<file path="config.mk">
export PLATFORM = ihp-sg13g2
export DESIGN_NAME = serial_adder
export DESIGN_NICKNAME = d
export VERILOG_FILES = /design/src/rtl/alu_pkg.sv /design/src/rtl/full_adder.sv /design/src/rtl/serial_adder.sv
export SDC_FILE = /design/constraint.sdc
export NUM_CORES = 1
export LEC_CHECK = 0
export BUFFER_PORTS_ARGS = -buffer_cell sg13g2_buf_2
export CAP_MARGIN = 20
export CORE_MARGIN = 17
export CORE_UTILIZATION = 45
export CTS_CLUSTER_DIAMETER = 60
export DETAILED_ROUTE_END_ITERATION = 12
export PLACE_DENSITY = 0.78
export SLEW_MARGIN = 5
export SYNTH_ARGS = -nofsm -noshare
export SYNTH_HDL_FRONTEND = slang
export SYNTH_HIERARCHICAL = 1
export SYNTH_SLANG_ARGS = --single-unit
</file>
<file path="constraint.sdc">
create_clock -name clk -period 0.9 [get_ports clk]
set_input_delay 0.27 -clock clk [delete_from_list [all_inputs] [get_ports clk]]
set_output_delay 0.27 -clock clk [all_outputs]
set_load 0.05 [all_outputs]
</file>
<file path="src/rtl/alu_pkg.sv">
// Shared definitions for the serial add/subtract stage: sequencer states and
// the default operand width.
package alu_pkg;

    localparam int DEFAULT_WIDTH = 8;

    typedef enum logic [1:0] {
        IDLE = 2'd0,
        RUN  = 2'd1,
        DONE = 2'd2
    } state_t;

endpackage

</file>
<file path="src/rtl/full_adder.sv">
// One-bit full adder cell used as the bit-slice of the serial adder.
module FullAdder (
    input  logic a,
    input  logic b,
    input  logic cin,
    output logic sum,
    output logic cout
);

    assign sum  = a ^ b ^ cin;
    assign cout = (a & b) | (cin & (a ^ b));

endmodule

</file>
<file path="src/rtl/serial_adder.sv">
// Bit-serial add/subtract stage. Operands are accepted over a valid/ready
// handshake, fed LSB-first through a single FullAdder over WIDTH cycles, and
// the result with carry, overflow and zero flags is held on a second
// valid/ready handshake until the consumer takes it.
module serial_adder
    import alu_pkg::*;
#(
    parameter int WIDTH = DEFAULT_WIDTH
) (
    input  logic             clk,
    input  logic             rst_n,
    input  logic             in_valid,
    output logic             in_ready,
    input  logic [WIDTH-1:0] a,
    input  logic [WIDTH-1:0] b,
    input  logic             sub,
    output logic             out_valid,
    input  logic             out_ready,
    output logic [WIDTH-1:0] result,
    output logic             cout,
    output logic             ovf,
    output logic             zero
);

    localparam int             CNT_W = $clog2(WIDTH);
    localparam logic [CNT_W-1:0] LAST_BIT = CNT_W'(WIDTH - 1);

    state_t           state;
    state_t           state_next;

    logic [WIDTH-1:0] a_sh;
    logic [WIDTH-1:0] b_sh;
    logic [WIDTH-1:0] res_sh;
    logic             carry;
    logic [CNT_W-1:0] cnt;

    // Output holding registers: res_sh and carry are reused by the next job,
    // so the presented result lives in its own flops and stays put until the
    // following job completes.
    logic [WIDTH-1:0] result_q;
    logic             cout_q;
    logic             ovf_r;
    logic             zero_q;

    logic             fa_sum;
    logic             fa_cout;
    logic [WIDTH-1:0] res_next;
    logic             last_bit;

    FullAdder u_fa (
        .a    (a_sh[0]),
        .b    (b_sh[0]),
        .cin  (carry),
        .sum  (fa_sum),
        .cout (fa_cout)
    );

    assign res_next = {fa_sum, res_sh[WIDTH-1:1]};
    assign last_bit = (state == RUN) && (cnt == LAST_BIT);

    // State register.
    // NOTE: sequential state uses non-blocking assignments so every flop
    // samples pre-edge values regardless of block ordering.
    always_ff @(posedge clk or negedge rst_n) begin
        if (!rst_n) begin
            state <= IDLE;
        end else begin
            state <= state_next;
        end
    end

    // Next-state decode: accept in IDLE, run WIDTH bit cycles, wait for the consumer.
    // NOTE: default assignment first so no path through the block infers a latch.
    always_comb begin
        state_next = state;
        unique case (state)
            IDLE:    if (in_valid)  state_next = RUN;
            RUN:     if (last_bit)  state_next = DONE;
            DONE:    if (out_ready) state_next = IDLE;
            default:                state_next = IDLE;
        endcase
    end

    // Handshake outputs decoded from the current state.
    always_comb begin
        in_ready  = 1'b0;
        out_valid = 1'b0;
        unique case (state)
            IDLE:    in_ready  = 1'b1;
            DONE:    out_valid = 1'b1;
            default: ;
        endcase
    end

    // Datapath: load operands on accept, shift one bit per RUN cycle, capture
    // the finished result and flags on the last bit.
    // NOTE: every datapath register is reset so an aborted job leaves nothing
    // behind and the outputs read as zero straight out of reset.
    always_ff @(posedge clk or negedge rst_n) begin
        if (!rst_n) begin
            a_sh     <= '0;
            b_sh     <= '0;
            res_sh   <= '0;
            carry    <= 1'b0;
            cnt      <= '0;
            result_q <= '0;
            cout_q   <= 1'b0;
            ovf_r    <= 1'b0;
            zero_q   <= 1'b0;
        end else begin
            unique case (state)
                IDLE: begin
                    if (in_valid) begin
                        a_sh  <= a;
                        // Subtraction is A + ~B + 1; the +1 enters as the initial carry.
                        b_sh  <= sub ? ~b : b;
                        carry <= sub;
                        cnt   <= '0;
                    end
                end
                RUN: begin
                    a_sh   <= a_sh >> 1;
                    b_sh   <= b_sh >> 1;
                    res_sh <= res_next;
                    carry  <= fa_cout;
                    if (last_bit) begin
                        result_q <= res_next;
                        cout_q   <= fa_cout;
                        // Carry into the MSB differs from carry out: signed overflow.
                        ovf_r    <= carry ^ fa_cout;
                        zero_q   <= (res_next == '0);
                    end else begin
                        cnt <= cnt + CNT_W'(1);
                    end
                end
                default: ;
            endcase
        end
    end

    assign result = result_q;
    assign cout   = cout_q;
    assign ovf    = ovf_r;
    assign zero   = zero_q;

endmodule
</file>
Word-level counts from Yosys, hierarchy flattened:

Index checks and enable logic that the tools add are counted.
Widths: inputs -> output; s select.

* register bits: 41
* bits of input ports: 21
* output and inout port bits: 13

* add/sub/neg operators: 1
* equality and inequality tests: 7
* multiplexer cells: 16
* bitwise gates (word level): 7
* reductions and logical operators: 8

Operators by type and width (number)
* $pmux 8 s2: 2
* $mux 8: 3
* $logic_not 8->1: 1
* $ne 2x2->1 const B: 4
* $not 8->8: 1
* $mux 2: 3
* $mux 3: 2
* $pmux 2 s3: 1
* $pmux 3 s2: 1
* $reduce_and 3->1: 2
* $reduce_and 2->1: 2
* $add 3x1->3 const B: 1
* $eq 3x3->1 const B: 1
* $mux 1: 3
* $xor 1x1->1: 3
* $and 1x1->1: 2
* $eq 2x1->1 const B: 1
* $eq 2x2->1 const B: 1
* $logic_not 2->1: 1
* $pmux 1 s2: 1
* $reduce_bool 2->1: 1
* $logic_and 1x1->1: 1
* $or 1x1->1: 1

Depth between registers and ports, before layout:

Gate-level depths: netlist (run 1).

* word-level depth: 4
* mapped depth: 5
* mapped depth without buffers: 5

By module:

The synthesis (run 1) kept the hierarchy.

By module, submodules not included
* serial_adder: times used 1, cells each 166, area each 3334.2 um2, seq. area each 1959.6 um2
* FullAdder: times used 1, cells each 5, area each 52.6 um2, seq. area each 0.0 um2

Worst setup path before layout (run 1):

OpenSTA, ideal clock, no wires.

* path kind: reg2out
* from: reg state[1]
* to: out in_ready
* arrival time: 0.857 ns
* data required time: 0.630 ns
* slack: -0.227 ns
* cell stages (with the launch flop): 4
* buffers on the path: 2
* path through: dfrbpq_1 -> buf_1 -> buf_1 -> nor2_1

* word-level cells in the longest chain between the ends: 2

RTL lines
* start, declared: RTL line serial_adder.sv:28 `state_t state;`
* start signal, assigned: RTL line serial_adder.sv:68 `state <= state_next;`
* $logic_not 2->1: RTL line serial_adder.sv:88 `unique case (state)`
* $mux 1: RTL line serial_adder.sv:88
* end, declared: RTL line serial_adder.sv:13 `output logic in_ready,`

No other way between the ends.

Worst setup path in the final report (run 1):

* from: reg state[0]
* to: out in_ready

The elaborated chain is that of the path after synthesis.

==> results.txt, run 1 <==
drt wl/cell -> 24.6 um
CP Cell Sequence -> buf_8, buf_8, nor2_2, buf_8
Die Ht -> 121 um
crit share post-route -> 110%
Initial Util -> 47.1%
Final ANT Viol Nets -> 0
dpl hpwl -> 4310 um
Yosys cell types -> 24
failing checks -> setup timing
drt via density -> 6.02
Worst EP arrival -> 0.72 ns
Max Slew Vio Count -> 0
Clk Latency, worst-skew pair -> 0.23 ns
die area -> 14600 um2
RD Place Congestion -> 0.470
Worst Skew -> 0.00475 ns
synthesized net count -> 192
core footprint -> 7190 um2
vias in the first global route -> 1459
clock tree buffer depth -> 2
required time worst endpoint -> 0.63 ns
initial antenna violation count -> 0
Slowest-stage cell, CP -> dfrbpq_2
final core occ -> 59.1%
slew at the pin with the worst max-slew slack -> 0.215 ns
most frequent CP cell -> buf_8
Yosys top cell by area -> dfrbpq_1
top-count cell post-synth -> dfrbpq_1
Commonest cells post-synth -> dfrbpq_1 (40), o21ai_1 (26), mux2_1 (18)
share of the synthesized area in the top cell type -> 57.9%
share of the yosys chip area belonging to registers -> 57.9%
crit start category -> flip-flop
Num CTS Buffers -> 9
DRT Wirelength -> 6010 um
Synth area leaders -> dfrbpq_1 (58%), mux2_1 (9.6%), o21ai_1 (7.0%), a22oi_1 (5.4%), xor2_1 (3.9%)
TNS Setup -> -1.20 ns
CP Class -> reg2out
placed cells -> 226
Max VDD drop -> 11.8 mV
Rel. slew slack -> 91.4%
Worst path max stage delay -> 0.19 ns
Final Non-Filler Cells -> 244
share of cells above drive strength 1 -> 29.9%
first-pass GRT wire length -> 9270 um
diode count -> 0
clock-pin transition on the worst setup and hold timing paths -> 0.04 ns
CTS tree -> done
Final Worst Setup Slack -> -0.0903 ns
H-tree depth -> 3
run status -> finished with violations
Port-buffer cells -> 33
n_taps -> 0
DRT iter0 DRCs -> 101
synth-to-layout area growth -> 25.4%
Max-cap violations -> 0
Post-Syn Instances -> 171
final hold vios -> 0
synthesized cell area -> 3390 um2
leakage power -> 216 nW
Yosys reg bits -> 40
DRC viols -> 0
cell area power density -> 1720 nW/um2
Layout Nets -> 267
Num Clock Sinks -> 40
Yosys Warn Count -> 4
Critical Path End Type -> output pin
Vias -> 1468
Crit path max-delay family -> buffers and inverters
GRT overflow -> 0
Max Clk Rate -> 1010 MHz
max-fanout violation count -> 0
maximum fanout along the worst path -> 3
post-route minimum period -> 0.990 ns
Clk Tree Root Cell -> buf_4
Row Count -> 22
Hold Crit Class -> in2reg
syn avg cell area -> 19.8 um2
Post-synth top flop -> dfrbpq_1
num ports -> 34
First-pass DRT Iterations -> 4
RSZ-0062 raised after global routing -> yes
# setup viols final -> 31
WP buf/inv -> 3
largest net degree at the start of global routing -> 9
Die Span X -> 121 um
All-Layer GR Usage -> 5.82%
[final timing paths]
check | start | end | slack (ns) | cells past startpoint
worst min-delay path | a[1] | a_sh[1] | 0.26 | 3
worst max register to register | state[0] | cnt[0] | -0.07 | 8
min in group asynchronous | rst_n | cnt[0] | 0.28 | 1
max in group asynchronous | rst_n | result[6] | 0.33 | 2
worst max-delay path | state[0] | in_ready | -0.09 | 4
worst min register to register | b_sh[3] | b_sh[3] | 0.30 | 2
[kinds of logic after synthesis]
| logic type | Yosys count | synth area share, % |
|---|---|---|
| compound gates | 48 | 13.9 |
| xor+xnor | 11 | 4.71 |
| buf+inv | 23 | 5.30 |
| flops | 40 | 57.9 |
| mux | 18 | 9.64 |
| simple gates | 31 | 8.63 |
[power breakdown]
part           switching, mW  total, mW  internal (mW)
Combinational           1.36       2.68           1.32
Clock                  0.371      0.737          0.366
Sequential             0.346       3.89           3.54
Total                   2.08       7.31           5.23
[layout make-up]
class                           instances  area (um2)
Fill cell                             364        2940
Sequential cell                        40        1960
Multi-Input combinational cell        108        1280
Timing Repair Buffer                   74         804
Clock buffer                            9         131
Inverter                               13        70.8
[timing repair]
| action | 4_1_cts | 5_1_grt |
|---|---|---|
| setup buffers | 3 | 6 |
| pin swaps | 1 | 11 |
| setup endpoints to repair | 7 | 32 |
| hold buffers | 0 | 0 |
| gates resized for setup | 15 | 12 |
| hold endpoints to repair | 0 | 0 |
[state kept, by name, indices dropped and copies added (netlist names)]
name	cells
a_sh	8
b_sh	8
carry	1
cnt	3
cout	1
ovf	1
res_sh	7
result	8
state	2
zero	1
[through the flow]
stage | cell area [um2] | power, mW | hold WS [ns] | setup slack (ns)
6_report | 4250 | 7.31 | 0.258 | -0.0903
2_1_floorplan | 3390 | 5.54 | 0.271 | -0.0950
3_3_place_gp | 3900 | 6.16 | 0.283 | 0.0321
4_1_cts | 4140 | 7.17 | 0.242 | -0.110
3_5_place_dp | 3900 | 6.25 | 0.285 | 0.00974
5_1_grt | 4250 | 7.68 | 0.252 | -0.133
[per-layer routing]
metal,global-route usage [%],up-vias,wire (um)
Metal2,15.5,658,3490
Metal1,-,783,-
Metal5,0,-,0
Metal3,8.59,27,2380
Metal4,0,0,140
[worst register-to-register path: cells and delay by family (launching register included)]
kind | cells | stage delay (ns)
buffers and inverters | 5 | 0.42
DFF | 1 | 0.19
and+or+nand+nor | 2 | 0.13
AOI/OAI and AO/OA | 1 | 0.09
[placed cells by master (no fill, tap or decap), types with 3 or more instances in the layout]
master / Yosys / routed
buf_2: 2 / 40
dfrbpq_1: 40 / 38
o21ai_1: 26 / 26
buf_1: 6 / 21
mux2_1: 18 / 18
a22oi_1: 17 / 17
inv_1: 13 / 13
nand2b_1: 11 / 11
buf_4: 0 / 11
buf_8: 2 / 11
xor2_1: 9 / 9
a21oi_1: 4 / 4
nor2_2: 1 / 3
nor2b_2: 1 / 3
nand2_1: 3 / 3
(Power assumes the default switching activity.)
==> run 2: changes to the inputs <==
Settings changed: PLACE_DENSITY 0.78 to 0.7.
==> results.txt, run 2 (synthesis results as in run 1) <==
initial antenna violation count -> 0
clock tree buffer depth -> 2
Worst EP arrival -> 0.68 ns
max-fanout violation count -> 0
DRT iter0 DRCs -> 89
Clk Tree Root Cell -> buf_4
Num Clock Sinks -> 40
failing checks -> setup timing
sequential power share -> 52.3%
Port-buffer cells -> 33
Reg-to-Reg End -> a_sh[3]
slew at the pin with the worst max-slew slack -> 0.150 ns
final core occ -> 60.9%
most frequent cells in the layout -> buf_2 (41), dfrbpq_1 (38), o21ai_1 (26)
CP endpoint -> out_valid
Reg2Reg Depth -> 8
# setup viols final -> 29
Hold Crit Class -> in2reg
P_int -> 5.31 mW
cell area power density -> 1690 nW/um2
largest net degree at the start of global routing -> 9
Initial Util -> 47.1%
first-pass GRT wire length -> 9530 um
crit share post-route -> 106%
Tot Pwr -> 7.38 mW
Layout Nets -> 270
final hold slack -> 0.258 ns
Die Span X -> 121 um
Max Clk Rate -> 1050 MHz
Psw -> 2.08 mW
synth-to-layout area growth -> 29.2%
Critical path origin -> state[0]
vias in the first global route -> 1516
Max VDD drop -> 19.0 mV
clock-pin transition on the worst setup and hold timing paths -> 0.04 ns
Row Count -> 22
Final ANT Viol Nets -> 0
final hold vios -> 0
post-route minimum period -> 0.953 ns
run status -> finished with violations
maximum fanout along the worst path -> 5
RR Startpoint -> state[0]
most common cell after layout, fill and taps aside -> buf_2
GRT overflow -> 0
required time worst endpoint -> 0.63 ns
Clk Latency, worst-skew pair -> 0.22 ns
crit start category -> flip-flop
Vias -> 1451
drt via density -> 5.87
All-Layer GR Usage -> 6.08%
reg-to-reg slack, setup -> -0.05 ns
dpl hpwl -> 4260 um
Critical Path End Type -> output pin
core footprint -> 7190 um2
Comb power frac -> 37.7%
n_taps -> 0
RSZ-0062 raised after global routing -> yes
drt wl/cell -> 24.2 um
num ports -> 34
Num CTS Buffers -> 9
CP Class -> reg2out
CTS tree -> done
RD Place Congestion -> 0.496
Rel. slew slack -> 94.0%
Final Worst Setup Slack -> -0.0531 ns
DRC viols -> 0
Worst Skew -> 0.00410 ns
Switching Share -> 28.1%
Clock Power Share -> 10.0%
# fillers -> 355
leakage power -> 212 nW
Max Slew Vio Count -> 0
die area -> 14600 um2
First-pass DRT Iterations -> 4
Max-cap violations -> 0
Die Ht -> 121 um
DRT Wirelength -> 5990 um
share of cells above drive strength 1 -> 32.8%
diode count -> 0
H-tree depth -> 3
## run 2: per-stage QoR
stage / area (um2) / setup TNS, ns / std cells / setup WS (ns)
after floorplan: 3390 / -0.193 / 171 / -0.0950
after global placement: 3960 / 0 / 227 / 0.0207
after detailed placement: 3960 / -0.0360 / 227 / -0.0303
after CTS: 4210 / -0.423 / 245 / -0.0520
after global routing: 4380 / -2.22 / 247 / -0.113
final: 4380 / -0.873 / 247 / -0.0531
## run 2: how the worst min path moves through the flow
| stage | startpoint | to | slack (ns) | cells past startpoint |
|---|---|---|---|---|
| after floorplan | a_sh[1] | a_sh[1] | 0.27 | 2 |
| after global placement | a_sh[4] | a_sh[4] | 0.28 | 2 |
| after detailed placement | b_sh[3] | b_sh[3] | 0.29 | 2 |
| after CTS | out_ready | state[1] | 0.23 | 3 |
| after global routing | a[4] | a_sh[4] | 0.24 | 3 |
| final | a[2] | a_sh[2] | 0.26 | 3 |
## run 2: worst max-delay path, stage by stage, from the launching register on
cell and delay [ns]:
dfrbpq_2 0.19, buf_8 0.08, nor2b_2 0.08, buf_8 0.11
## run 2: area by class of cell
type / instances / area (um2) / share of cell area [%]
multi-input cells: 108 / 1290 / 29.4
inverters: 13 / 70.8 / 1.62
flip-flops and latches: 40 / 1960 / 44.9
repair buffers: 77 / 925 / 21.1
clock buffers: 9 / 131 / 2.99
## run 2: repair_timing
item	4_1_cts	5_1_grt
hold buffers	0	0
setup buffers	9	4
resized for setup	8	24
pin swaps	7	10
endpoints found under the setup margin	4	41
## run 2: layer usage
layer	track usage [%]	routed length [um]
Metal5	0	0
Metal4	0	143
Metal3	9.19	2480
Metal2	15.9	3360
## run 2: power groups by stage
| stage | combinational, mW | clock, mW | sequential [mW] |
|---|---|---|---|
| after CTS | 2.53 | 0.765 | 3.87 |
| final | 2.78 | 0.738 | 3.86 |
| after global placement | 2.35 | 0 | 3.87 |
| after detailed placement | 2.42 | 0 | 3.89 |
| after global routing | 3.00 | 0.834 | 3.94 |
| after floorplan | 1.37 | 0 | 4.17 |
==> run 3: changes to the inputs <==
Settings changed: BUFFER_PORTS_ARGS -buffer_cell sg13g2_buf_2 to -buffer_cell sg13g2_buf_1, CTS_CLUSTER_DIAMETER 60 to not set.
==> results.txt, run 3 (synthesis results as in run 1) <==
run status -> finished with violations
failing checks -> setup timing
Die Span X -> 121 um
crit share post-route -> 113%
Max-cap violations -> 0
Num Clock Sinks -> 40
RD Place Congestion -> 0.494
most frequent CP cell -> buf_8
final hold slack -> 0.246 ns
Hold Crit Depth -> 3
die area -> 14600 um2
first-pass GRT wire length -> 9240 um
DRT Wirelength -> 5660 um
CTS tree -> done
Clock Power Share -> 9.9%
Worst Skew -> 0.00596 ns
GRT overflow -> 0
final hold vios -> 0
share of cells above drive strength 1 -> 24.5%
All-Layer GR Usage -> 5.75%
num ports -> 34
maximum fanout along the worst path -> 5
Slowest-stage cell, CP -> dfrbpq_2
synth-to-layout area growth -> 28.9%
Worst path max stage delay -> 0.19 ns
n_taps -> 0
reg-to-reg slack, setup -> -0.11 ns
Die Ht -> 121 um
slew at the pin with the worst max-slew slack -> 0.151 ns
clock tree buffer depth -> 2
Max VDD drop -> 6.78 mV
# setup viols final -> 31
Tot Pwr -> 7.42 mW
DRC viols -> 0
CP Cell Sequence -> buf_8, buf_16, nor2b_2, buf_8
Vias -> 1423
initial antenna violation count -> 0
Clk Latency, worst-skew pair -> 0.23 ns
Final ANT Viol Nets -> 0
Final Worst Setup Slack -> -0.118 ns
First-pass DRT Iterations -> 4
Max Clk Rate -> 982 MHz
P_int -> 5.36 mW
Layout Nets -> 272
dpl ws -> -0.0398 ns
Critical Path End Type -> output pin
most frequent cells in the layout -> buf_1 (39), dfrbpq_1 (38), o21ai_1 (26)
Metal4 Use GR -> 0.0974%
Worst EP arrival -> 0.75 ns
required time worst endpoint -> 0.63 ns
Global Route Metal2 Usage -> 14.8%
Comb power frac -> 38.1%
Switching Share -> 27.7%
cell area power density -> 1700 nW/um2
drt via density -> 5.71
leakage power -> 209 nW
Max Slew Vio Count -> 0
Initial Util -> 47.1%
most common cell after layout, fill and taps aside -> buf_1
drt wl/cell -> 22.7 um
max-fanout violation count -> 0
hold buffers post-CTS -> 0
GR peak layer -> Metal2
Reg2Reg Depth -> 8
Metal3 Usage GRT -> 8.82%
DRT iter0 DRCs -> 88
clock-pin transition on the worst setup and hold timing paths -> 0.04 ns
dpl hpwl -> 4190 um
vias in the first global route -> 1533
Hold Crit Class -> in2reg
RSZ-0062 raised after global routing -> yes
largest net degree at the start of global routing -> 9
CP Class -> reg2out
Psw -> 2.05 mW
sequential power share -> 52.0%
core footprint -> 7190 um2
Num CTS Buffers -> 9
Port-buffer cells -> 33
Rel. slew slack -> 94.0%
post-route minimum period -> 1.02 ns
diode count -> 0
Clk Tree Root Cell -> buf_4
Row Count -> 22
H-tree depth -> 3
# fillers -> 370
crit start category -> flip-flop
-- run 3: path summary, 6_finish.rpt --
| kind | start | to |
|---|---|---|
| max | state[0] | out_valid |
| min | a[2] | a_sh[2] |
| max reg2reg | state[0] | carry |
| min reg2reg | b_sh[6] | b_sh[6] |
| max in group asynchronous | rst_n | result[1] |
| min in group asynchronous | rst_n | b_sh[4] |
-- run 3: repair_timing --
| item | 4_1_cts | 5_1_grt |
|---|---|---|
| setup buffers | 9 | 4 |
| pin swaps | 9 | 6 |
| endpoints found under the setup margin | 17 | 32 |
| gates resized for setup | 28 | 12 |
-- run 3: final cells by class --
| type | count | area [um2] | share of cell area, % |
|---|---|---|---|
| inverter | 13 | 72.6 | 1.66 |
| timing repair buffer | 79 | 916 | 21.0 |
| sequential | 40 | 1960 | 45.0 |
| multi-input combinational | 108 | 1280 | 29.4 |
| clock buffer | 9 | 131 | 2.99 |
-- run 3: metrics by stage --
stage                     instances  area (um2)  utilization [%]  TNS, ns
after floorplan                 171        3390                -   -0.193
after global placement          230        3960             55.1  -0.0128
after detailed placement        230        3960             55.1   -0.251
after CTS                       248        4300             59.9   -0.885
after global routing            249        4370             60.8    -3.34
final                           249        4370             60.8    -1.80
-- run 3: worst max-delay path: cells and delay by family (launching register included) --
family,cells,cell delay (ns)
flops,1,0.19
simple gates,1,0.07
buf+inv,3,0.25
-- run 3: routing by layer --
| layer | share of wire (%) | wire [um] | vias up |
|---|---|---|---|
| Metal1 | - | - | 788 |
| Metal2 | 57 | 3210 | 613 |
| Metal4 | 2.5 | 139 | 0 |
| Metal5 | 0 | 0 | - |
| Metal3 | 41 | 2300 | 22 |
-- run 3: power by group through the flow --
stage / Combinational (mW) / Sequential [mW] / Clock [mW]
2_1_floorplan: 1.37 / 4.17 / 0
3_3_place_gp: 2.36 / 3.86 / 0
3_5_place_dp: 2.42 / 3.88 / 0
4_1_cts: 2.71 / 3.87 / 0.761
5_1_grt: 3.08 / 3.94 / 0.837
6_report: 2.82 / 3.86 / 0.738
